<file path="src/rtl/sm_accum_ctrl_pkg.sv">
// rtl/sm_accum_ctrl_pkg.sv - shared types and helpers for the sign-magnitude accumulator
package sm_accum_ctrl_pkg;

    typedef enum logic [1:0] {
        ST_IDLE = 2'd0,
        ST_ACC  = 2'd1,
        ST_DONE = 2'd2
    } state_t;

    // A zero magnitude always carries a positive sign so -0 never escapes.
    function automatic logic norm_sign(input logic sign, input logic mag_zero);
        return sign & ~mag_zero;
    endfunction

endpackage

</file>
<file path="src/rtl/sm_accum_ctrl_if.sv">
// rtl/sm_accum_ctrl_if.sv - term stream, result handshake and status bundle
interface sm_accum_ctrl_if #(
    parameter int WIDTH     = 16,
    parameter int ACC_WIDTH = 24,
    parameter int TERMS     = 8
);
    localparam int CNT_W = $clog2(TERMS + 1);

    logic                 start;
    logic [WIDTH-1:0]     data;
    logic                 valid;
    logic                 ready;
    logic [ACC_WIDTH-1:0] result;
    logic                 res_valid;
    logic                 ack;
    logic                 ovf;
    logic                 busy;
    logic [CNT_W-1:0]     count;

    modport master (
        output start, data, valid, ack,
        input  ready, result, res_valid, ovf, busy, count
    );

    modport slave (
        input  start, data, valid, ack,
        output ready, result, res_valid, ovf, busy, count
    );

endinterface

</file>
<file path="src/rtl/sm_accum_ctrl_add_sat.sv">
// rtl/sm_accum_ctrl_add_sat.sv - combinational saturating sign-magnitude adder
module sm_accum_ctrl_add_sat
    import sm_accum_ctrl_pkg::*;
#(
    parameter int ACC_WIDTH = 24
) (
    input  logic [ACC_WIDTH-1:0] a,
    input  logic [ACC_WIDTH-1:0] b,
    output logic [ACC_WIDTH-1:0] sum,
    output logic                 ovf
);
    localparam int MW = ACC_WIDTH - 1;

    logic          sign_a;
    logic          sign_b;
    logic [MW-1:0] mag_a;
    logic [MW-1:0] mag_b;
    logic [MW:0]   mag_sum;
    logic [MW-1:0] mag_r;
    logic          sign_r;

    assign sign_a  = a[MW];
    assign sign_b  = b[MW];
    assign mag_a   = a[MW-1:0];
    assign mag_b   = b[MW-1:0];
    // One extra bit catches magnitude overflow on like-signed adds.
    assign mag_sum = {1'b0, mag_a} + {1'b0, mag_b};

    // Like signs add magnitudes with clamping; unlike signs subtract the smaller from the larger.
    always_comb begin
        mag_r  = '0;
        sign_r = 1'b0;
        ovf    = 1'b0;
        if (sign_a == sign_b) begin
            sign_r = sign_a;
            if (mag_sum[MW]) begin
                mag_r = '1;
                ovf   = 1'b1;
            end else begin
                mag_r = mag_sum[MW-1:0];
            end
        end else if (mag_a >= mag_b) begin
            mag_r  = mag_a - mag_b;
            sign_r = sign_a;
        end else begin
            mag_r  = mag_b - mag_a;
            sign_r = sign_b;
        end
        sum = {norm_sign(sign_r, mag_r == '0), mag_r};
    end

endmodule

</file>
<file path="src/rtl/sm_accum_ctrl.sv">
// rtl/sm_accum_ctrl.sv - sequencer folding TERMS sign-magnitude terms into one saturating sum
module sm_accum_ctrl
    import sm_accum_ctrl_pkg::*;
#(
    parameter int WIDTH     = 16,
    parameter int ACC_WIDTH = 24,
    parameter int TERMS     = 8
) (
    input logic           clk,
    input logic           rst,
    sm_accum_ctrl_if.slave bus
);
    localparam int               CNT_W = $clog2(TERMS + 1);
    localparam logic [CNT_W-1:0] LAST  = CNT_W'(TERMS - 1);

    state_t               state;
    logic [ACC_WIDTH-1:0] acc;
    logic [ACC_WIDTH-1:0] term_ext;
    logic [ACC_WIDTH-1:0] sum;
    logic                 add_ovf;
    logic [CNT_W-1:0]     count;
    logic                 ready;
    logic                 res_valid;
    logic                 busy;
    logic                 ovf;

    // Sign moves to the accumulator MSB; the magnitude is zero-extended.
    assign term_ext = {bus.data[WIDTH-1], {(ACC_WIDTH-WIDTH){1'b0}}, bus.data[WIDTH-2:0]};

    sm_accum_ctrl_add_sat #(
        .ACC_WIDTH(ACC_WIDTH)
    ) u_add_sat (
        .a  (acc),
        .b  (term_ext),
        .sum(sum),
        .ovf(add_ovf)
    );

    // Control FSM with registered handshake/status outputs, counter and accumulator.
    always_ff @(posedge clk or posedge rst) begin
        if (rst) begin
            state     <= ST_IDLE;
            acc       <= '0;
            count     <= '0;
            ovf       <= 1'b0;
            ready     <= 1'b0;
            res_valid <= 1'b0;
            busy      <= 1'b0;
        end else begin
            case (state)
                ST_IDLE: begin
                    if (bus.start) begin
                        state <= ST_ACC;
                        acc   <= '0;
                        count <= '0;
                        ovf   <= 1'b0;
                        ready <= 1'b1;
                        busy  <= 1'b1;
                    end
                end
                ST_ACC: begin
                    if (bus.valid) begin
                        acc   <= sum;
                        ovf   <= ovf | add_ovf;
                        count <= count + 1'b1;
                        if (count == LAST) begin
                            state     <= ST_DONE;
                            ready     <= 1'b0;
                            res_valid <= 1'b1;
                        end
                    end
                end
                ST_DONE: begin
                    if (bus.ack) begin
                        res_valid <= 1'b0;
                        if (bus.start) begin
                            state <= ST_ACC;
                            acc   <= '0;
                            count <= '0;
                            ovf   <= 1'b0;
                            ready <= 1'b1;
                        end else begin
                            state <= ST_IDLE;
                            busy  <= 1'b0;
                        end
                    end
                end
                default: begin
                    state     <= ST_IDLE;
                    ready     <= 1'b0;
                    res_valid <= 1'b0;
                    busy      <= 1'b0;
                end
            endcase
        end
    end

    assign bus.ready     = ready;
    assign bus.res_valid = res_valid;
    assign bus.result    = acc;
    assign bus.ovf       = ovf;
    assign bus.busy      = busy;
    assign bus.count     = count;

endmodule
</file>
<file path="src/flat_wrapper.sv">
// flat-port wrapper written by rule: the top's interface ports become plain ports
module sm_accum_ctrl_flat import sm_accum_ctrl_pkg::*;
#(
    parameter int WIDTH     = 16,
    parameter int ACC_WIDTH = 24,
    parameter int TERMS     = 8
)
  (clk, rst, bus_start, bus_data, bus_valid, bus_ack, bus_ready, bus_result, bus_res_valid, bus_ovf, bus_busy, bus_count);
  sm_accum_ctrl_if #(.WIDTH(WIDTH), .ACC_WIDTH(ACC_WIDTH), .TERMS(TERMS)) bus_i ();
  input logic clk;
  input logic rst;
  input wire logic [$bits(bus_i.start)-1:0] bus_start;
  input wire logic [$bits(bus_i.data)-1:0] bus_data;
  input wire logic [$bits(bus_i.valid)-1:0] bus_valid;
  input wire logic [$bits(bus_i.ack)-1:0] bus_ack;
  output wire logic [$bits(bus_i.ready)-1:0] bus_ready;
  output wire logic [$bits(bus_i.result)-1:0] bus_result;
  output wire logic [$bits(bus_i.res_valid)-1:0] bus_res_valid;
  output wire logic [$bits(bus_i.ovf)-1:0] bus_ovf;
  output wire logic [$bits(bus_i.busy)-1:0] bus_busy;
  output wire logic [$bits(bus_i.count)-1:0] bus_count;
  assign bus_i.start = bus_start;
  assign bus_i.data = bus_data;
  assign bus_i.valid = bus_valid;
  assign bus_i.ack = bus_ack;
  assign bus_ready = bus_i.ready;
  assign bus_result = bus_i.result;
  assign bus_res_valid = bus_i.res_valid;
  assign bus_ovf = bus_i.ovf;
  assign bus_busy = bus_i.busy;
  assign bus_count = bus_i.count;
  sm_accum_ctrl #(.WIDTH(WIDTH), .ACC_WIDTH(ACC_WIDTH), .TERMS(TERMS)) u_core (.clk(clk), .rst(rst), .bus(bus_i));
endmodule
</file>
<file path="config.mk">
export PLATFORM = ihp-sg13g2
export DESIGN_NAME = sm_accum_ctrl_flat
export DESIGN_NICKNAME = d
export VERILOG_FILES = /design/src/rtl/sm_accum_ctrl_pkg.sv /design/src/rtl/sm_accum_ctrl_if.sv /design/src/rtl/sm_accum_ctrl_add_sat.sv /design/src/rtl/sm_accum_ctrl.sv /design/src/flat_wrapper.sv
export SDC_FILE = /design/constraint.sdc
export NUM_CORES = 1
export LEC_CHECK = 0
export BUFFER_PORTS_ARGS = -buffer_cell sg13g2_buf_2
export CORE_MARGIN = 20
export CORE_UTILIZATION = 25
export DETAILED_ROUTE_END_ITERATION = 8
export MAX_ROUTING_LAYER = Metal4
export PLACE_DENSITY = 0.37
export SLEW_MARGIN = 15
export SYNTH_ARGS = -nofsm -noshare
export SYNTH_HDL_FRONTEND = slang
export SYNTH_SLANG_ARGS = --single-unit
</file>
<file path="constraint.sdc">
create_clock -name clk -period 7.2 [get_ports clk]
set_input_delay 1.44 -clock clk [delete_from_list [all_inputs] [get_ports clk]]
set_output_delay 1.44 -clock clk [all_outputs]
set_load 0.01 [all_outputs]
</file>
<file path="ihp-sg13g2_excerpts/config.mk">
# Excerpt of ihp-sg13g2/config.mk
# A value set with ?= is a default, which the design's own settings replace.
export DONT_USE_CELLS += \
sg13g2_lgcp_1 \
sg13g2_sighold \
sg13g2_slgcp_1 \
sg13g2_dfrbp_2
export CORE_MARGIN ?= 17.5
export PLACE_DENSITY ?= 0.65
export MIN_ROUTING_LAYER    ?= Metal2
export MAX_ROUTING_LAYER    ?= Metal5
</file>
<file path="ihp-sg13g2_excerpts/tech.lef">
# Excerpt of ihp-sg13g2/lef/sg13g2_tech.lef
LAYER Metal2
  TYPE ROUTING ;
  DIRECTION VERTICAL ;
  PITCH 0.48 ;
  WIDTH 0.20 ;
END Metal2
LAYER Metal3
  TYPE ROUTING ;
  DIRECTION HORIZONTAL ;
  PITCH 0.42 ;
  WIDTH 0.20 ;
END Metal3
LAYER Metal4
  TYPE ROUTING ;
  DIRECTION VERTICAL ;
  PITCH 0.48 ;
  WIDTH 0.20 ;
END Metal4
LAYER Metal5
  TYPE ROUTING ;
  DIRECTION HORIZONTAL ;
  PITCH 0.42 ;
  WIDTH 0.20 ;
END Metal5
# Excerpt of ihp-sg13g2/lef/sg13g2_stdcell.lef
SITE CoreSite
  CLASS CORE ;
  SIZE 0.48 BY 3.78 ;
END CoreSite
</file>
<file path="ihp-sg13g2_excerpts/setRC.tcl">
# Excerpt of ihp-sg13g2/setRC.tcl
# Resistance in kohm and capacitance in pF, per um of wire. Final timing uses extracted values instead.
set_layer_rc -layer Metal2 -resistance 2.53519E-03 -capacitance 1.69121E-04
set_layer_rc -layer Metal3 -resistance 1.54329E-03 -capacitance 1.82832E-04
set_layer_rc -layer Metal4 -resistance 6.31424E-04 -capacitance 1.66454E-04
set_layer_rc -layer Metal5 -resistance 6.84051E-04 -capacitance 8.57431E-05
set_wire_rc -signal -resistance 2.07259E-03 -capacitance 1.73072E-04
set_wire_rc -clock -resistance 2.48603E-03 -capacitance 1.44812E-04
</file>
<file path="ihp-sg13g2_excerpts/cells.lib">
/* An excerpt, not the whole library; the values are those that the flow read. Cells: for some kinds
   of gate, the type with the most instances after synthesis of run 1. Some cells of the worst setup
   path after layout of run 1 are included. Delay tables are given for some arcs of that path, cut
   to the rows and columns near its slews and loads. Where several tables fit an arc's edges, the
   slowest sets its delay; tables that set no delay on this path are left out. The other tables are
   samples, cut to their first index points. Other cells, attributes and tables are omitted. */
/* ihp-sg13g2/lib/sg13g2_stdcell_typ_1p20V_25C.lib */
library (sg13g2_stdcell_typ_1p20V_25C) {
  delay_model : table_lookup;
  capacitive_load_unit (1,pf);
  leakage_power_unit : "1pW";
  time_unit : "1ns";
  voltage_unit : "1V";
  nom_temperature : 25;
  nom_voltage : 1.2;
  operating_conditions (sg13g2_stdcell_typ_1p20V_25C) {
    process : 1;
    temperature : 25;
    voltage : 1.2;
  }
  power_lut_template (POWER_7x7ds1) {
    variable_1 : input_transition_time;
    variable_2 : total_output_net_capacitance;
  }
  lu_table_template (TIMING_DELAY_7x7ds1) {
    variable_1 : input_net_transition;
    variable_2 : total_output_net_capacitance;
  }
  cell (sg13g2_a21oi_1) {
    area : 9.072;
    cell_leakage_power : 114.477;
    pin (Y) {
      direction : "output";
      function : "!((A1*A2)+B1)";
      max_capacitance : 0.3;
    }
    pin (A1) {
      direction : "input";
      capacitance : 0.00301392;
      rise_capacitance : 0.00298592;
      fall_capacitance : 0.00304192;
    }
    pin (A2) {
      direction : "input";
      capacitance : 0.00304949;
      rise_capacitance : 0.00309582;
      fall_capacitance : 0.00300316;
    }
    pin (B1) {
      direction : "input";
      capacitance : 0.00287829;
      rise_capacitance : 0.0029488;
      fall_capacitance : 0.00280779;
    }
  }
  cell (sg13g2_a22oi_1) {
    area : 10.8486;
    pin (Y) {
      direction : "output";
      function : "!((A1*A2)+(B1*B2))";
      max_capacitance : 0.3;
      timing () {
        related_pin : "A1";
        timing_sense : negative_unate;
        timing_type : combinational;
        when : "(A2 * B1)";
        cell_fall (TIMING_DELAY_7x7ds1) {
          index_1 ("0.0186, 0.0966");
          index_2 ("0.001, 0.0234");
          values ( \
            "0.0444888, 0.13967", \
            "0.0760862, 0.181709" \
          );
        }
      }
    }
    pin (A1) {
      direction : "input";
      capacitance : 0.00310361;
      rise_capacitance : 0.00308057;
      fall_capacitance : 0.00312665;
    }
    pin (A2) {
      direction : "input";
      capacitance : 0.00309569;
      rise_capacitance : 0.00314706;
      fall_capacitance : 0.00304433;
    }
    pin (B1) {
      direction : "input";
      capacitance : 0.00303787;
      rise_capacitance : 0.00317505;
      fall_capacitance : 0.0029007;
    }
    pin (B2) {
      direction : "input";
      capacitance : 0.00301539;
      rise_capacitance : 0.00307879;
      fall_capacitance : 0.002952;
    }
  }
  cell (sg13g2_buf_1) {
    area : 7.2576;
    pin (X) {
      direction : "output";
      function : "A";
      max_capacitance : 0.3;
      timing () {
        related_pin : "A";
        timing_sense : positive_unate;
        timing_type : combinational;
        cell_rise (TIMING_DELAY_7x7ds1) {
          index_1 ("0.0186, 0.0966");
          index_2 ("0.001, 0.0234, 0.039, 0.0648");
          values ( \
            "0.0497009, 0.115315, 0.158891, 0.230819", \
            "0.0829743, 0.149228, 0.192875, 0.26469" \
          );
        }
      }
    }
    pin (A) {
      direction : "input";
      capacitance : 0.00226339;
      rise_capacitance : 0.00229273;
      fall_capacitance : 0.00223405;
    }
  }
  cell (sg13g2_mux2_1) {
    area : 18.144;
    pin (X) {
      direction : "output";
      function : "(!S*A0)+(S*A1)";
      max_capacitance : 0.3;
      timing () {
        related_pin : "S";
        timing_sense : positive_unate;
        timing_type : combinational;
        when : "(!A0 * A1)";
        cell_fall (TIMING_DELAY_7x7ds1) {
          index_1 ("0.0186, 0.0966, 0.174, 0.3294");
          index_2 ("0.001, 0.0234");
          values ( \
            "0.108231, 0.174103", \
            "0.13872, 0.20482", \
            "0.160688, 0.228133", \
            "0.194421, 0.265247" \
          );
        }
      }
      timing () {
        related_pin : "S";
        timing_sense : negative_unate;
        timing_type : combinational;
        when : "(A0 * !A1)";
        cell_fall (TIMING_DELAY_7x7ds1) {
          index_1 ("0.0186, 0.0966, 0.174, 0.3294");
          index_2 ("0.001, 0.0234, 0.039");
          values ( \
            "0.138607, 0.204684, 0.240811", \
            "0.171992, 0.237997, 0.274246", \
            "0.193266, 0.259153, 0.295551", \
            "0.223782, 0.289763, 0.326061" \
          );
        }
      }
    }
    pin (A0) {
      direction : "input";
      capacitance : 0.00278055;
      rise_capacitance : 0.00282301;
      fall_capacitance : 0.00273808;
    }
    pin (A1) {
      direction : "input";
      capacitance : 0.00288461;
      rise_capacitance : 0.0029269;
      fall_capacitance : 0.00284232;
    }
    pin (S) {
      direction : "input";
      capacitance : 0.00505031;
      rise_capacitance : 0.00509659;
      fall_capacitance : 0.00500403;
    }
  }
  cell (sg13g2_nand2_1) {
    area : 7.2576;
    cell_leakage_power : 81.2456;
    pin (Y) {
      direction : "output";
      function : "!(A*B)";
      max_capacitance : 0.3;
      internal_power () {
        related_pin : "B";
        rise_power (POWER_7x7ds1) {
          index_1 ("0.0186, 0.0966, 0.174");
          index_2 ("0.001, 0.0234, 0.039");
          values ( \
            "0.00191815, 0.00206323, 0.00203896", \
            "0.00176814, 0.00192937, 0.00193448", \
            "0.00188254, 0.00186873, 0.00190522" \
          );
        }
      }
    }
    pin (A) {
      direction : "input";
      capacitance : 0.00288593;
      rise_capacitance : 0.00292764;
      fall_capacitance : 0.00284422;
    }
    pin (B) {
      direction : "input";
      capacitance : 0.00297812;
      rise_capacitance : 0.00309603;
      fall_capacitance : 0.0028602;
    }
  }
  cell (sg13g2_nor2_1) {
    area : 7.2576;
    cell_leakage_power : 82.9235;
    pin (Y) {
      direction : "output";
      function : "!(A+B)";
      max_capacitance : 0.3;
    }
    pin (A) {
      direction : "input";
      capacitance : 0.00304068;
      rise_capacitance : 0.00301218;
      fall_capacitance : 0.00306918;
    }
    pin (B) {
      direction : "input";
      capacitance : 0.00291906;
      rise_capacitance : 0.00299277;
      fall_capacitance : 0.00284534;
    }
  }
  cell (sg13g2_nor3_2) {
    area : 16.3296;
    pin (Y) {
      direction : "output";
      function : "!(A+B+C)";
      max_capacitance : 0.6;
      timing () {
        related_pin : "B";
        timing_sense : negative_unate;
        timing_type : combinational;
        cell_rise (TIMING_DELAY_7x7ds1) {
          index_1 ("0.0186, 0.0966, 0.174, 0.3294");
          index_2 ("0.001, 0.0468");
          values ( \
            "0.0646975, 0.269395", \
            "0.0892436, 0.298488", \
            "0.103805, 0.324675", \
            "0.121817, 0.374676" \
          );
        }
      }
    }
    pin (A) {
      direction : "input";
      capacitance : 0.00575969;
      rise_capacitance : 0.00569391;
      fall_capacitance : 0.00582547;
    }
    pin (B) {
      direction : "input";
      capacitance : 0.0057518;
      rise_capacitance : 0.00575015;
      fall_capacitance : 0.00575344;
    }
    pin (C) {
      direction : "input";
      capacitance : 0.00557185;
      rise_capacitance : 0.00574315;
      fall_capacitance : 0.00540054;
    }
  }
  cell (sg13g2_o21ai_1) {
    area : 9.072;
    cell_leakage_power : 126.64;
    pin (Y) {
      direction : "output";
      function : "!((A1+A2)*B1)";
      max_capacitance : 0.3;
    }
    pin (A1) {
      direction : "input";
      capacitance : 0.00337155;
      rise_capacitance : 0.00346418;
      fall_capacitance : 0.00327892;
    }
    pin (A2) {
      direction : "input";
      capacitance : 0.0033406;
      rise_capacitance : 0.00352754;
      fall_capacitance : 0.00315366;
    }
    pin (B1) {
      direction : "input";
      capacitance : 0.00320963;
      rise_capacitance : 0.00329962;
      fall_capacitance : 0.00311964;
    }
  }
}
</file>
* Cells and area after synthesis of run 1, for the excerpt's cell types
** Instances and area
- nand2_1 :: number 76, area of all instances 551.6 um2
- o21ai_1 :: number 55, area of all instances 499.0 um2
- nor2_1 :: number 50, area of all instances 362.9 um2
- a21oi_1 :: number 48, area of all instances 435.5 um2
- buf_1 :: number 23, area of all instances 166.9 um2
- a22oi_1 :: number 22, area of all instances 238.7 um2
- mux2_1 :: number 6, area of all instances 108.9 um2
- nor3_2 :: number 2, area of all instances 32.7 um2
- types not in the excerpt (30) :: number 372, area of all instances 5481.3 um2
- all cells :: number 654, area of all instances 7877.3 um2

* Cell delays on the worst setup path of the routed design of run 1
Loads are pin plus wire capacitance. Wire resistance can move a delay away from a plain table lookup.
** Launch
- Kind :: in2reg
- Arrival at the input port :: 1.4400 ns
** Arc by arc
- buf_2 :: pins A -> X, edges rise -> rise, input wire delay 0.0001 ns, slew at the input 0.0003 ns, fanout 3, load capacitance 0.0120 pF, cell delay 0.0640 ns, output arrival 1.5041 ns
- buf_1 :: pins A -> X, edges rise -> rise, input wire delay 0.0001 ns, slew at the input 0.0343 ns, fanout 7, load capacitance 0.0354 pF, cell delay 0.1556 ns, output arrival 1.6598 ns
- xor2_1 :: pins B -> X, edges rise -> rise, input wire delay 0.0004 ns, slew at the input 0.1498 ns, fanout 4, load capacitance 0.0220 pF, cell delay 0.2429 ns, output arrival 1.9032 ns
- nor4_2 :: pins B -> Y, edges rise -> fall, input wire delay 0.0003 ns, slew at the input 0.2116 ns, fanout 2, load capacitance 0.0110 pF, cell delay 0.1064 ns, output arrival 2.0098 ns
- and2_1 :: pins B -> X, edges fall -> fall, input wire delay 0.0001 ns, slew at the input 0.0894 ns, fanout 1, load capacitance 0.0044 pF, cell delay 0.1029 ns, output arrival 2.1128 ns
- a221oi_1 :: pins B2 -> Y, edges fall -> rise, input wire delay 0.0000 ns, slew at the input 0.0266 ns, fanout 8, load capacitance 0.0543 pF, cell delay 0.5812 ns, output arrival 2.6940 ns
- a21oi_2 :: pins A2 -> Y, edges rise -> fall, input wire delay 0.0019 ns, slew at the input 0.7199 ns, fanout 4, load capacitance 0.0196 pF, cell delay 0.2350 ns, output arrival 2.9309 ns
- buf_1 :: pins A -> X, edges fall -> fall, input wire delay 0.0001 ns, slew at the input 0.1553 ns, fanout 7, load capacitance 0.0409 pF, cell delay 0.1968 ns, output arrival 3.1278 ns
- nor3_2 :: pins B -> Y, edges fall -> rise, input wire delay 0.0004 ns, slew at the input 0.1324 ns, fanout 6, load capacitance 0.0371 pF, cell delay 0.2651 ns, output arrival 3.3933 ns
- mux2_1 :: pins S -> X, edges rise -> fall, input wire delay 0.0006 ns, slew at the input 0.3080 ns, fanout 1, load capacitance 0.0054 pF, cell delay 0.2324 ns, output arrival 3.6263 ns
- mux2_1 :: pins S -> X, edges fall -> fall, input wire delay 0.0000 ns, slew at the input 0.0417 ns, fanout 2, load capacitance 0.0115 pF, cell delay 0.1480 ns, output arrival 3.7744 ns
- a221oi_1 :: pins B1 -> Y, edges fall -> rise, input wire delay 0.0002 ns, slew at the input 0.0587 ns, fanout 1, load capacitance 0.0080 pF, cell delay 0.1722 ns, output arrival 3.9467 ns
- and4_1 :: pins C -> X, edges rise -> rise, input wire delay 0.0001 ns, slew at the input 0.1686 ns, fanout 1, load capacitance 0.0078 pF, cell delay 0.2096 ns, output arrival 4.1565 ns
- a22oi_1 :: pins A1 -> Y, edges rise -> fall, input wire delay 0.0001 ns, slew at the input 0.0566 ns, fanout 1, load capacitance 0.0029 pF, cell delay 0.0685 ns, output arrival 4.2251 ns
** At the end point
- Arrival :: 4.2251 ns
- Data required time :: 7.2568 ns
- Path slack :: 3.0317 ns

==> flow_summary.html, run 1 <==
<table>
<tr><th>Metric</th><th>Value</th></tr>
<tr><th colspan="2">Run status</th></tr>
<tr><td>Status</td><td>finished, final reports clean</td></tr>
<tr><th colspan="2">Setup path</th></tr>
<tr><td>Terminus of the critical flop-to-flop path</td><td>u_core.bus.result[23]</td></tr>
<tr><td>Worst-path maximum fanout</td><td>8</td></tr>
<tr><td>Required time reported for the critical path endpoint</td><td>7260 ps</td></tr>
<tr><td>Data arrival time of the critical path</td><td>4230 ps</td></tr>
<tr><td>Reg2reg start</td><td>u_core.bus.result[10]</td></tr>
<tr><td>Worst R2R Setup Slack</td><td>4130 ps</td></tr>
<tr><td>Sort of element at the start of the critical path</td><td>input pin</td></tr>
<tr><td>R2r worst-path depth</td><td>12</td></tr>
<tr><td>Crit path capture type</td><td>register</td></tr>
<tr><td>WS Path Type</td><td>in -&gt; reg</td></tr>
<tr><th colspan="2">Clock network</th></tr>
<tr><td>CTS tree</td><td>done</td></tr>
<tr><td>CTS root buf</td><td>buf_8</td></tr>
<tr><td>Quantity of gates resized following cts</td><td>0</td></tr>
<tr><td>Number of buffers added for setup after CTS</td><td>0</td></tr>
<tr><td>Clock sink count</td><td>34</td></tr>
<tr><td>Number of levels the H-tree was split into</td><td>3</td></tr>
<tr><td>Clock buffer count from CTS</td><td>9</td></tr>
<tr><td>Clock input transition at the sequential cells of the worst setup and hold paths</td><td>30 ps</td></tr>
<tr><td>Clock Path Buffers</td><td>2</td></tr>
<tr><td>Clock insertion delay at the later pin of the skew report</td><td>180 ps</td></tr>
<tr><td>Number of hold-repair buffers added at the cts stage</td><td>0</td></tr>
<tr><th colspan="2">Floorplanning</th></tr>
<tr><td>Die Height</td><td>218 um</td></tr>
<tr><td>Initial core utilization</td><td>25.6%</td></tr>
<tr><td>Placeable core region</td><td>30800 sq um</td></tr>
<tr><td>Row count</td><td>46</td></tr>
<tr><td>Die Wd</td><td>218 um</td></tr>
<tr><td>Count of inserted tapcells</td><td>0</td></tr>
<tr><td>Die area</td><td>47300 sq um</td></tr>
<tr><td>Number of ports placed on the die boundary</td><td>53</td></tr>
<tr><th colspan="2">Synth</th></tr>
<tr><td>Share of the yosys chip area belonging to registers</td><td>21.1%</td></tr>
<tr><td>Leading register cell type out of synthesis</td><td>dfrbpq_1</td></tr>
<tr><td>Largest cells by area after synthesis</td><td>dfrbpq_1, nand2_1, o21ai_1</td></tr>
<tr><td>Commonest cells in the netlist</td><td>nand2_1, o21ai_1, nor2_1</td></tr>
<tr><td>Synthesized instance count</td><td>654</td></tr>
<tr><td>Number of synthesis warnings</td><td>1</td></tr>
<tr><td>Yosys top cell area share</td><td>21.1%</td></tr>
<tr><td>Leading area contributor after synthesis</td><td>dfrbpq_1</td></tr>
<tr><td>Synthesis-stage register bit count</td><td>34</td></tr>
<tr><td>Netlist Area Pre-Place</td><td>7880 sq um</td></tr>
<tr><td>Leading cell type by number of instances after synthesis</td><td>nand2_1</td></tr>
<tr><td>Count of distinct cell types in the synthesized netlist</td><td>38</td></tr>
<tr><td>Net count of the mapped netlist</td><td>675</td></tr>
<tr><td>Average size of a mapped cell</td><td>12.0 sq um</td></tr>
<tr><th colspan="2">Global routing</th></tr>
<tr><td>Largest net degree at the start of global routing</td><td>9</td></tr>
<tr><td>Global router's overall resource usage</td><td>9.23%</td></tr>
<tr><td>Number of antenna violations at the first check in global routing</td><td>0</td></tr>
<tr><td>Vias in the first global route</td><td>4908</td></tr>
<tr><td>Wire length of the first global-routing pass</td><td>35500 um</td></tr>
<tr><td>Overflow after GRT</td><td>0</td></tr>
<tr><th colspan="2">Placed design</th></tr>
<tr><td>Post-placement setup slack</td><td>2900 ps</td></tr>
<tr><td>Count of buffers inserted at the top-level ports</td><td>52</td></tr>
<tr><td>Final HPWL DP</td><td>19000 um</td></tr>
<tr><td>GP Congestion</td><td>0.609</td></tr>
<tr><th colspan="2">Route</th></tr>
<tr><td>Wire length after detailed routing</td><td>23500 um</td></tr>
<tr><td>Initial DRC Count</td><td>254</td></tr>
<tr><td>Residual DRC</td><td>0</td></tr>
<tr><td>Total number of vias</td><td>4799</td></tr>
<tr><td>WL per Instance</td><td>33.3 um</td></tr>
<tr><td>Via density per instance</td><td>6.80</td></tr>
<tr><td>ANT nets after route</td><td>0</td></tr>
<tr><td>Initial DRT Pass Iterations</td><td>4</td></tr>
<tr><th colspan="2">Timing</th></tr>
<tr><td>Worst clock skew</td><td>6.53 ps</td></tr>
<tr><td>Number of max-fanout violations in the final report</td><td>0</td></tr>
<tr><td>Slack of the critical path</td><td>3030 ps</td></tr>
<tr><td>Number of slew-limit violations in the final report</td><td>0</td></tr>
<tr><td>Peak clock frequency supported by timing</td><td>240 MHz</td></tr>
<tr><td>Setup repair after global routing missed its margin</td><td>false</td></tr>
<tr><td>Final critical-path share of the clock period</td><td>57.9%</td></tr>
<tr><td>Final Hold Viols</td><td>0</td></tr>
<tr><td>Slew HR</td><td>71.3%</td></tr>
<tr><td>Setup violations, final</td><td>0</td></tr>
<tr><td>Sum of negative setup slack</td><td>0 ps</td></tr>
<tr><td>Minimum clock period after layout</td><td>4170 ps</td></tr>
<tr><td>Actual transition at the worst max-transition pin</td><td>720 ps</td></tr>
<tr><th colspan="2">Cells and area</th></tr>
<tr><td>Layout-stage area growth over the synthesis result</td><td>4.08%</td></tr>
<tr><td>Ratio of cells with drive above 1 in the final layout</td><td>11.2%</td></tr>
<tr><td>Antenna Cells</td><td>0</td></tr>
<tr><td>Nets@finish</td><td>723</td></tr>
<tr><td>Area taken by multi-input logic gates</td><td>5350 sq um</td></tr>
<tr><td>Fill count</td><td>2247</td></tr>
<tr><td>Register cell area after layout</td><td>1670 sq um</td></tr>
<tr><th colspan="2">Hold path</th></tr>
<tr><td>Min-delay src</td><td>u_core.bus.result[8]</td></tr>
<tr><td>Destination of the worst hold path</td><td>u_core.bus.result[8]</td></tr>
<tr><td>Hold path depth</td><td>2</td></tr>
<tr><td>Class of the tightest hold or removal check</td><td>reg -&gt; reg</td></tr>
<tr><th colspan="2">Flow run</th></tr>
<tr><td>Max capacitance violation total</td><td>0</td></tr>
<tr><th colspan="2">Power and ir drop</th></tr>
<tr><td>Leakage</td><td>1.42 uW</td></tr>
<tr><td>Maximum resistive drop on vdd</td><td>1.11 mV</td></tr>
<tr><td>Power density of the placed cells</td><td>177 nW/um^2</td></tr>
</table>
==> through the flow <==
| step | utilization [%] | hold slack, ps | instance area [sq um] | instances | total power, uW |
|---|---|---|---|---|---|
| after detailed placement | 25.8 | 278 | 7950 | 691 | 1290 |
| after floorplan | - | 287 | 7880 | 654 | 1070 |
| final | 26.6 | 289 | 8200 | 706 | 1450 |
| after global routing | 26.6 | 327 | 8200 | 706 | 1570 |
| after CTS | 26.6 | 287 | 8200 | 706 | 1460 |
| after global placement | 25.8 | 275 | 7950 | 691 | 1300 |
==> worst max path at each step <==
stage	depth (start not counted)	slack, ps	to	from
floorplan	14	3890	u_core.bus.result[23]	bus_data[10]
global placement	14	2950	u_core.bus.result[23]	bus_data[9]
detailed placement	14	2900	u_core.bus.result[23]	bus_data[9]
CTS	14	3110	u_core.bus.result[23]	bus_data[9]
global route	14	2910	u_core.bus.result[23]	bus_data[9]
finish	14	3030	u_core.bus.result[23]	bus_data[9]
==> area by class of cell <==
| cell class | count | area share [%] |
|---|---|---|
| multi-input cells | 533 | 65.3 |
| flip-flops and latches | 34 | 20.3 |
| repair buffers | 93 | 9.38 |
| clock buffers | 9 | 2.59 |
| inverters | 31 | 2.06 |
| clock inverters | 6 | 0.398 |
==> power breakdown <==
group	switching, uW	internal, uW
clock network	68.6	94.4
logic	524	330
registers	67.0	365
==> metal layers <==
layer	part of all wire [%]	vias to the layer above	routed length (um)	track usage (%)
Metal5	0	-	0	-
Metal3	48	109	11300	11.4
Metal4	2.8	0	655	0.0649
Metal1	-	2419	-	-
Metal2	49	2271	11500	15.5
==> logic make-up (layout without fill, tap and decap cells) <==
kind of cell,after synthesis,in the layout,synth area share (%)
flops,34,34,21.1
compound gates,170,170,22.8
xor+xnor,32,32,5.90
simple gates,325,325,37.8
buf+inv,87,139,10.9
mux,6,6,1.38
==> sequential cells by signal, indices dropped and copies added (netlist names) <==
| name | cells |
|---|---|
| u_core.bus.ovf | 1 |
| u_core.bus.ready | 1 |
| u_core.bus.res_valid | 1 |
| u_core.state | 2 |
| u_core.bus.busy | 1 |
| u_core.bus.count | 4 |
| u_core.bus.result | 24 |
==> critical path, stage by stage <==
cell	delay (ps)
buf_2	60
buf_1	160
xor2_1	240
nor4_2	110
and2_1	100
a221oi_1	580
a21oi_2	230
buf_1	200
nor3_2	270
mux2_1	230
mux2_1	150
a221oi_1	170
and4_1	210
a22oi_1	70
==> layout by cell type, fill, tap and decap left out, drive strengths merged, types with 16 or more instances in the layout <==
master    n
a221oi   22
xor2     16
nand3    30
xnor2    16
nand2b   20
nand2    77
or2      18
and2     24
a21oi    53
a21o     18
inv      37
buf     102
nor2b    20
nor3     24
nor2     52
a22oi    22
nand4    17
o21ai    55
dfrbpq   34
(Power assumes the default switching activity.)
==> run 2: changes to the inputs <==
PLACE_DENSITY = 0.38   (was 0.37)
clock period = 3.3 ns   (was 7.2 ns; I/O delays follow)
==> run 2 against run 1 <==
- worst setup slack worse by 2500 ps
- routed wire length is 0.53% higher
- via count up 0.65%
- flip-flop and latch count did not move
- largest cell class unchanged
- utilization up 0.34 points
- highest routed layer unchanged
- combinational power rose by 120%
==> flow_summary.html, run 2 (same netlist as run 1, synthesis figures left out) <==
<table>
<tr><th>Metric</th><th>Value</th></tr>
<tr><th colspan="2">Run status</th></tr>
<tr><td>Status</td><td>finished, final reports clean</td></tr>
<tr><th colspan="2">Placed design</th></tr>
<tr><td>Number of cells in the design after placement</td><td>705</td></tr>
<tr><td>Count of buffers inserted at the top-level ports</td><td>52</td></tr>
<tr><td>GP Congestion</td><td>0.602</td></tr>
<tr><td>Final HPWL DP</td><td>19400 um</td></tr>
<tr><th colspan="2">Setup path</th></tr>
<tr><td>Sort of element at the start of the critical path</td><td>input pin</td></tr>
<tr><td>Required time reported for the critical path endpoint</td><td>3360 ps</td></tr>
<tr><td>WS Path Type</td><td>in -&gt; reg</td></tr>
<tr><td>Data arrival time of the critical path</td><td>2810 ps</td></tr>
<tr><td>Crit path capture type</td><td>register</td></tr>
<tr><td>Worst R2R Setup Slack</td><td>730 ps</td></tr>
<tr><td>Worst-path maximum fanout</td><td>8</td></tr>
<tr><th colspan="2">Hold path</th></tr>
<tr><td>Class of the tightest hold or removal check</td><td>reg -&gt; reg</td></tr>
<tr><th colspan="2">Timing</th></tr>
<tr><td>Slew HR</td><td>84.6%</td></tr>
<tr><td>Actual transition at the worst max-transition pin</td><td>387 ps</td></tr>
<tr><td>Sum of negative setup slack</td><td>0 ps</td></tr>
<tr><td>Final Hold Viols</td><td>0</td></tr>
<tr><td>Setup repair after global routing missed its margin</td><td>false</td></tr>
<tr><td>Final critical-path share of the clock period</td><td>83.4%</td></tr>
<tr><td>Number of slew-limit violations in the final report</td><td>0</td></tr>
<tr><td>Minimum clock period after layout</td><td>2750 ps</td></tr>
<tr><td>Number of max-fanout violations in the final report</td><td>0</td></tr>
<tr><td>Peak clock frequency supported by timing</td><td>363 MHz</td></tr>
<tr><td>Setup violations, final</td><td>0</td></tr>
<tr><td>Worst clock skew</td><td>7.44 ps</td></tr>
<tr><td>Worst hold slack across all endpoints</td><td>283 ps</td></tr>
<tr><th colspan="2">Cells and area</th></tr>
<tr><td>Ratio of cells with drive above 1 in the final layout</td><td>11.3%</td></tr>
<tr><td>Layout-stage area growth over the synthesis result</td><td>5.41%</td></tr>
<tr><td>Most frequent cells in the layout</td><td>nand2_1, o21ai_1, buf_2, buf_1, nor2_1</td></tr>
<tr><td>Register cell area after layout</td><td>1670 sq um</td></tr>
<tr><td>Number of cells in the finished layout apart from fillers</td><td>720</td></tr>
<tr><td>Nets@finish</td><td>737</td></tr>
<tr><td>Area taken by multi-input logic gates</td><td>5350 sq um</td></tr>
<tr><td>Antenna Cells</td><td>0</td></tr>
<tr><td>Most common cell after layout, fill and taps aside</td><td>nand2_1</td></tr>
<tr><td>Fill count</td><td>2257</td></tr>
<tr><td>Flip-flop count of the largest register after layout</td><td>24</td></tr>
<tr><th colspan="2">Floorplanning</th></tr>
<tr><td>Number of ports placed on the die boundary</td><td>53</td></tr>
<tr><td>Initial core utilization</td><td>25.6%</td></tr>
<tr><td>Placeable core region</td><td>30800 sq um</td></tr>
<tr><td>Die Height</td><td>218 um</td></tr>
<tr><td>Die Wd</td><td>218 um</td></tr>
<tr><td>Count of inserted tapcells</td><td>0</td></tr>
<tr><td>Die area</td><td>47300 sq um</td></tr>
<tr><td>Row count</td><td>46</td></tr>
<tr><th colspan="2">Route</th></tr>
<tr><td>Metal2 Routed Length</td><td>11900 um</td></tr>
<tr><td>Initial DRT Pass Iterations</td><td>4</td></tr>
<tr><td>Wire length after detailed routing</td><td>23600 um</td></tr>
<tr><td>WL per Instance</td><td>32.8 um</td></tr>
<tr><td>Total number of vias</td><td>4830</td></tr>
<tr><td>Initial DRC Count</td><td>306</td></tr>
<tr><td>Via density per instance</td><td>6.71</td></tr>
<tr><td>Wire length on Metal4</td><td>755 um</td></tr>
<tr><td>Total Metal3 wirelength after detailed routing</td><td>11000 um</td></tr>
<tr><td>Residual DRC</td><td>0</td></tr>
<tr><td>ANT nets after route</td><td>0</td></tr>
<tr><th colspan="2">Clock network</th></tr>
<tr><td>CTS root buf</td><td>buf_8</td></tr>
<tr><td>Number of levels the H-tree was split into</td><td>3</td></tr>
<tr><td>Clock Path Buffers</td><td>2</td></tr>
<tr><td>Clock input transition at the sequential cells of the worst setup and hold paths</td><td>30 ps</td></tr>
<tr><td>Clock insertion delay at the later pin of the skew report</td><td>180 ps</td></tr>
<tr><td>Quantity of gates resized following cts</td><td>0</td></tr>
<tr><td>Clock buffer count from CTS</td><td>9</td></tr>
<tr><td>CTS tree</td><td>done</td></tr>
<tr><td>Number of buffers added for setup after CTS</td><td>0</td></tr>
<tr><td>Clock sink count</td><td>34</td></tr>
<tr><td>Number of hold-repair buffers added at the cts stage</td><td>0</td></tr>
<tr><th colspan="2">Global routing</th></tr>
<tr><td>Wire length of the first global-routing pass</td><td>35600 um</td></tr>
<tr><td>Largest net degree at the start of global routing</td><td>9</td></tr>
<tr><td>Vias in the first global route</td><td>5012</td></tr>
<tr><td>Overflow after GRT</td><td>0</td></tr>
<tr><td>Global router's overall resource usage</td><td>9.24%</td></tr>
<tr><td>Number of antenna violations at the first check in global routing</td><td>0</td></tr>
<tr><th colspan="2">Power and ir drop</th></tr>
<tr><td>Power density of the placed cells</td><td>384 nW/um^2</td></tr>
<tr><td>Maximum resistive drop on vdd</td><td>3.99 mV</td></tr>
<tr><td>Leakage</td><td>1.41 uW</td></tr>
<tr><th colspan="2">Flow run</th></tr>
<tr><td>Max capacitance violation total</td><td>0</td></tr>
</table>
[run 2: cell types whose count changed in the layout (fill, tap and decap cells not counted), sizes merged]
cell,change
buf,+14
[run 2: final timing paths]
kind | startpoint | end | cells past startpoint
hold / removal | u_core.bus.ovf | u_core.bus.ovf | 2
setup / recovery | bus_data[0] | u_core.bus.result[23] | 13
setup reg to reg | u_core.bus.result[1] | u_core.bus.result[23] | 12
max in group asynchronous | rst | u_core.bus.result[16] | 4
min in group asynchronous | rst | u_core.bus.result[11] | 2
hold reg to reg | u_core.bus.ovf | u_core.bus.ovf | 2
[run 2: layout make-up]
type                       count  share of cell area [%]
inverter                      31                    2.03
clock buffer                   9                    2.56
multi-input combinational    533                    64.4
timing repair buffer         107                    10.5
sequential                    34                    20.1
clock inverter                 6                   0.393
[run 2: worst max-delay path, stage by stage]
cell and delay, ps:
buf_2 90, nor2b_1 230, a221oi_1 210, nor2_2 130
or3_1 250, a21oi_2 190, buf_1 150, nor4_1 180
or3_1 140, nand4_1 140, or4_1 220, nor4_2 110
a22oi_1 100
[run 2: metal layers]
layer / GRT usage [%] / share of wire (%) / vias to the layer above
Metal2: 15.8 / 50 / 2291
Metal1: - / - / 2451
Metal3: 11.2 / 47 / 88
Metal5: - / 0 / -
Metal4: 0.130 / 3.2 / 0
[run 2: power by group]
part	switching (uW)	total, uW	internal, uW
Sequential	151	947	796
Combinational	1160	1890	735
Clock	142	349	206
[run 2: per-stage QoR]
step | instance area [sq um] | total power [uW] | setup slack [ps] | util (%)
global placement | 8060 | 2870 | 316 | 26.2
detailed placement | 8060 | 2850 | 323 | 26.2
global route | 8300 | 3470 | 354 | 27.0
floorplan | 7880 | 2330 | 774 | -
finish | 8300 | 3190 | 547 | 27.0
CTS | 8300 | 3220 | 534 | 27.0
==> run 3: changes to the inputs <==
ABC_AREA = 1   (was not set)
PLACE_DENSITY = 0.37   (was 0.38)
clock period = 2.7 ns   (was 3.3 ns; I/O delays follow)
==> run 3 against run 2 <==
- the flow now finishes with violations (setup timing)
- highest routed layer unchanged
- largest cell class unchanged
- total power up 27%
- synthesized cell count down 10%
- clock skew down 1.2 ps
- final cell count up 17%
- largest power group unchanged
- flip-flop and latch count unchanged
- utilization up 8.4 points
- sequential share of layout area down 0.92 points
- critical endpoint unchanged
- die area down 16%
==> flow_summary.html, run 3 <==
<table>
<tr><th>Metric</th><th>Value</th></tr>
<tr><th colspan="2">Cells and area</th></tr>
<tr><td>Ratio of cells with drive above 1 in the final layout</td><td>21.9%</td></tr>
<tr><td>Core occupancy in the finished layout</td><td>35.4%</td></tr>
<tr><td>Nets@finish</td><td>856</td></tr>
<tr><td>Flip-flop count of the largest register after layout</td><td>24</td></tr>
<tr><td>Fill count</td><td>1752</td></tr>
<tr><td>Design Area, Final</td><td>8710 sq um</td></tr>
<tr><td>Number of cells in the finished layout apart from fillers</td><td>839</td></tr>
<tr><td>Antenna Cells</td><td>0</td></tr>
<tr><td>Most common cell after layout, fill and taps aside</td><td>buf_1</td></tr>
<tr><td>Layout-stage area growth over the synthesis result</td><td>37.4%</td></tr>
<tr><td>Most frequent cells in the layout</td><td>buf_1, nand2_1, inv_1, nor2_1, buf_2</td></tr>
<tr><th colspan="2">Timing</th></tr>
<tr><td>Peak clock frequency supported by timing</td><td>365 MHz</td></tr>
<tr><td>Number of slew-limit violations in the final report</td><td>0</td></tr>
<tr><td>Setup repair after global routing missed its margin</td><td>true</td></tr>
<tr><td>Slew HR</td><td>87.9%</td></tr>
<tr><td>Final Hold Viols</td><td>0</td></tr>
<tr><td>Number of max-fanout violations in the final report</td><td>0</td></tr>
<tr><td>Slack of the critical path</td><td>-39.9 ps</td></tr>
<tr><td>Setup violations, final</td><td>1</td></tr>
<tr><td>Worst clock skew</td><td>6.27 ps</td></tr>
<tr><td>Actual transition at the worst max-transition pin</td><td>303 ps</td></tr>
<tr><td>Minimum clock period after layout</td><td>2740 ps</td></tr>
<tr><td>Final critical-path share of the clock period</td><td>101%</td></tr>
<tr><th colspan="2">Hold path</th></tr>
<tr><td>Destination of the worst hold path</td><td>u_core.bus.ready</td></tr>
<tr><td>Hold path depth</td><td>2</td></tr>
<tr><td>Class of the tightest hold or removal check</td><td>reg -&gt; reg</td></tr>
<tr><td>Min-delay src</td><td>u_core.bus.ready</td></tr>
<tr><th colspan="2">Synth</th></tr>
<tr><td>Leading area contributor after synthesis</td><td>dfrbpq_1</td></tr>
<tr><td>Share of the yosys chip area belonging to registers</td><td>26.3%</td></tr>
<tr><td>Synthesis-stage register bit count</td><td>34</td></tr>
<tr><td>Number of synthesis warnings</td><td>1</td></tr>
<tr><td>Yosys top cell area share</td><td>26.3%</td></tr>
<tr><td>Count of distinct cell types in the synthesized netlist</td><td>29</td></tr>
<tr><td>Leading register cell type out of synthesis</td><td>dfrbpq_1</td></tr>
<tr><td>Average size of a mapped cell</td><td>10.8 sq um</td></tr>
<tr><td>Net count of the mapped netlist</td><td>609</td></tr>
<tr><td>Synthesized instance count</td><td>588</td></tr>
<tr><td>Largest cells by area after synthesis</td><td>dfrbpq_1, nand2_1, nor2_1</td></tr>
<tr><td>Leading cell type by number of instances after synthesis</td><td>nand2_1</td></tr>
<tr><td>Netlist Area Pre-Place</td><td>6340 sq um</td></tr>
<tr><td>Commonest cells in the netlist</td><td>nand2_1, inv_1, nor2_1</td></tr>
<tr><th colspan="2">Global routing</th></tr>
<tr><td>Number of antenna violations at the first check in global routing</td><td>0</td></tr>
<tr><td>Metal2 GRT Util</td><td>15.2%</td></tr>
<tr><td>Global router's overall resource usage</td><td>8.89%</td></tr>
<tr><td>Metal4 global-route usage</td><td>0%</td></tr>
<tr><td>Overflow after GRT</td><td>0</td></tr>
<tr><td>Largest net degree at the start of global routing</td><td>9</td></tr>
<tr><td>Metal3 usage in global routing</td><td>10.9%</td></tr>
<tr><td>Vias in the first global route</td><td>4663</td></tr>
<tr><td>Wire length of the first global-routing pass</td><td>29000 um</td></tr>
<tr><td>Global routing's busiest layer</td><td>Metal2</td></tr>
<tr><th colspan="2">Setup path</th></tr>
<tr><td>Data arrival time of the critical path</td><td>2810 ps</td></tr>
<tr><td>Required time reported for the critical path endpoint</td><td>2770 ps</td></tr>
<tr><td>Crit path capture type</td><td>register</td></tr>
<tr><td>CP peak stage delay</td><td>120 ps</td></tr>
<tr><td>WS Path Type</td><td>in -&gt; reg</td></tr>
<tr><td>R2r worst-path depth</td><td>35</td></tr>
<tr><td>Terminus of the critical flop-to-flop path</td><td>u_core.bus.result[23]</td></tr>
<tr><td>Worst-path maximum fanout</td><td>3</td></tr>
<tr><td>Reg2reg start</td><td>u_core.bus.result[0]</td></tr>
<tr><td>Slowest CP cell</td><td>xnor2_1</td></tr>
<tr><td>Worst R2R Setup Slack</td><td>80 ps</td></tr>
<tr><td>Sort of element at the start of the critical path</td><td>input pin</td></tr>
<tr><td>Critical Path Most Common Cell</td><td>buf_1</td></tr>
<tr><th colspan="2">Clock network</th></tr>
<tr><td>Clock sink count</td><td>34</td></tr>
<tr><td>Number of levels the H-tree was split into</td><td>3</td></tr>
<tr><td>CTS root buf</td><td>buf_8</td></tr>
<tr><td>Clock Path Buffers</td><td>2</td></tr>
<tr><td>Clock input transition at the sequential cells of the worst setup and hold paths</td><td>30 ps</td></tr>
<tr><td>CTS tree</td><td>done</td></tr>
<tr><td>Clock insertion delay at the later pin of the skew report</td><td>180 ps</td></tr>
<tr><td>Clock buffer count from CTS</td><td>9</td></tr>
<tr><td>Number of hold-repair buffers added at the cts stage</td><td>0</td></tr>
<tr><th colspan="2">Placed design</th></tr>
<tr><td>GP Congestion</td><td>0.601</td></tr>
<tr><td>Count of buffers inserted at the top-level ports</td><td>52</td></tr>
<tr><td>Number of cells in the design after placement</td><td>773</td></tr>
<tr><td>Post-placement setup slack</td><td>-406 ps</td></tr>
<tr><td>Placed cell areas</td><td>7770 sq um</td></tr>
<tr><td>Final HPWL DP</td><td>14900 um</td></tr>
<tr><th colspan="2">Power and ir drop</th></tr>
<tr><td>Flop pwr share</td><td>25.7%</td></tr>
<tr><td>Power density of the placed cells</td><td>466 nW/um^2</td></tr>
<tr><td>Maximum resistive drop on vdd</td><td>7.71 mV</td></tr>
<tr><td>Combinational power share</td><td>63.8%</td></tr>
<tr><td>Leakage</td><td>1.02 uW</td></tr>
<tr><td>Switching Power</td><td>1750 uW</td></tr>
<tr><td>Net Sw Frac</td><td>43.0%</td></tr>
<tr><td>Part of the total power dissipated in the clock network</td><td>10.6%</td></tr>
<tr><td>Internal power</td><td>2310 uW</td></tr>
<tr><td>Post-route total power</td><td>4060 uW</td></tr>
<tr><th colspan="2">Route</th></tr>
<tr><td>Via density per instance</td><td>5.22</td></tr>
<tr><td>WL per Instance</td><td>21.9 um</td></tr>
<tr><td>ANT nets after route</td><td>0</td></tr>
<tr><td>Total number of vias</td><td>4383</td></tr>
<tr><td>Initial DRT Pass Iterations</td><td>4</td></tr>
<tr><td>Residual DRC</td><td>0</td></tr>
<tr><td>Wire length after detailed routing</td><td>18400 um</td></tr>
<tr><td>Initial DRC Count</td><td>210</td></tr>
<tr><th colspan="2">Floorplanning</th></tr>
<tr><td>Initial core utilization</td><td>25.7%</td></tr>
<tr><td>Row count</td><td>41</td></tr>
<tr><td>Die Height</td><td>199 um</td></tr>
<tr><td>Count of inserted tapcells</td><td>0</td></tr>
<tr><td>Die area</td><td>39700 sq um</td></tr>
<tr><td>Die Wd</td><td>199 um</td></tr>
<tr><td>Number of ports placed on the die boundary</td><td>53</td></tr>
<tr><td>Placeable core region</td><td>24600 sq um</td></tr>
<tr><th colspan="2">Run status</th></tr>
<tr><td>Violations in the final reports</td><td>setup timing</td></tr>
<tr><td>Status</td><td>finished with violations</td></tr>
<tr><th colspan="2">Flow run</th></tr>
<tr><td>Max capacitance violation total</td><td>0</td></tr>
</table>
==> run 3: power groups by stage <==
stage	registers (uW)	clock network, uW	logic [uW]
global route	1060	474	2920
finish	1040	428	2590
CTS	1050	446	2480
detailed placement	1050	0	2320
floorplan	1050	0	1450
global placement	1050	0	2350
==> run 3: timing repair <==
action / in CTS / in global routing
pin swaps: 10 / 27
setup buffers: 42 / 13
endpoints found under the setup margin: 1 / 25
resized for setup: 23 / 38
==> run 3: kinds of logic (layout without fill, tap and decap cells) <==
group           count (synthesis)  count (layout)  share of synthesized area [%]
flops                          34              34                           26.3
xor+xnor                       14              14                           3.21
compound gates                123             123                           18.8
mux                             1               1                          0.286
simple gates                  307             307                           40.1
buf+inv                       109             360                           11.3
==> run 3: how the worst max path moves through the flow <==
| stage | start | endpoint | slack (ps) | cells past startpoint |
|---|---|---|---|---|
| floorplan | bus_data[2] | u_core.bus.result[23] | 190 | 35 |
| detailed placement | bus_data[2] | u_core.bus.result[23] | -410 | 36 |
| CTS | bus_data[2] | u_core.bus.result[23] | -20 | 36 |
| global route | bus_data[2] | u_core.bus.result[23] | -180 | 38 |
| global placement | bus_data[2] | u_core.bus.result[23] | -400 | 36 |
| finish | bus_data[2] | u_core.bus.result[23] | -40 | 36 |
==> run 3: metal layers <==
| layer | routed length, um | share of wire (%) | up-vias |
|---|---|---|---|
| Metal4 | 331 | 1.8 | 0 |
| Metal2 | 9450 | 51 | 1918 |
| Metal5 | 0 | 0 | - |
| Metal1 | - | - | 2395 |
| Metal3 | 8580 | 47 | 70 |
==> run 3: metrics by stage <==
stage               hold slack (ps)  setup TNS, ps
floorplan                       274              0
global placement                277          -1060
detailed placement              280           -788
CTS                             289          -23.7
global route                    313          -2390
finish                          283          -39.9
==> run 3: area by class of cell <==
cell class | count | area, sq um | area share [%]
clock inverter | 6 | 32.7 | 0.375
multi-input combinational | 445 | 4130 | 47.5
timing repair buffer | 255 | 2150 | 24.7
sequential | 34 | 1670 | 19.1
inverter | 90 | 512 | 5.88
clock buffer | 9 | 212 | 2.44
==> run 3: worst max-delay path: cells and delay by family <==
kind | cells | cell delay [ps]
compound gates | 2 | 180
buf+inv | 18 | 1110
xor+xnor | 1 | 120
simple gates | 15 | 840
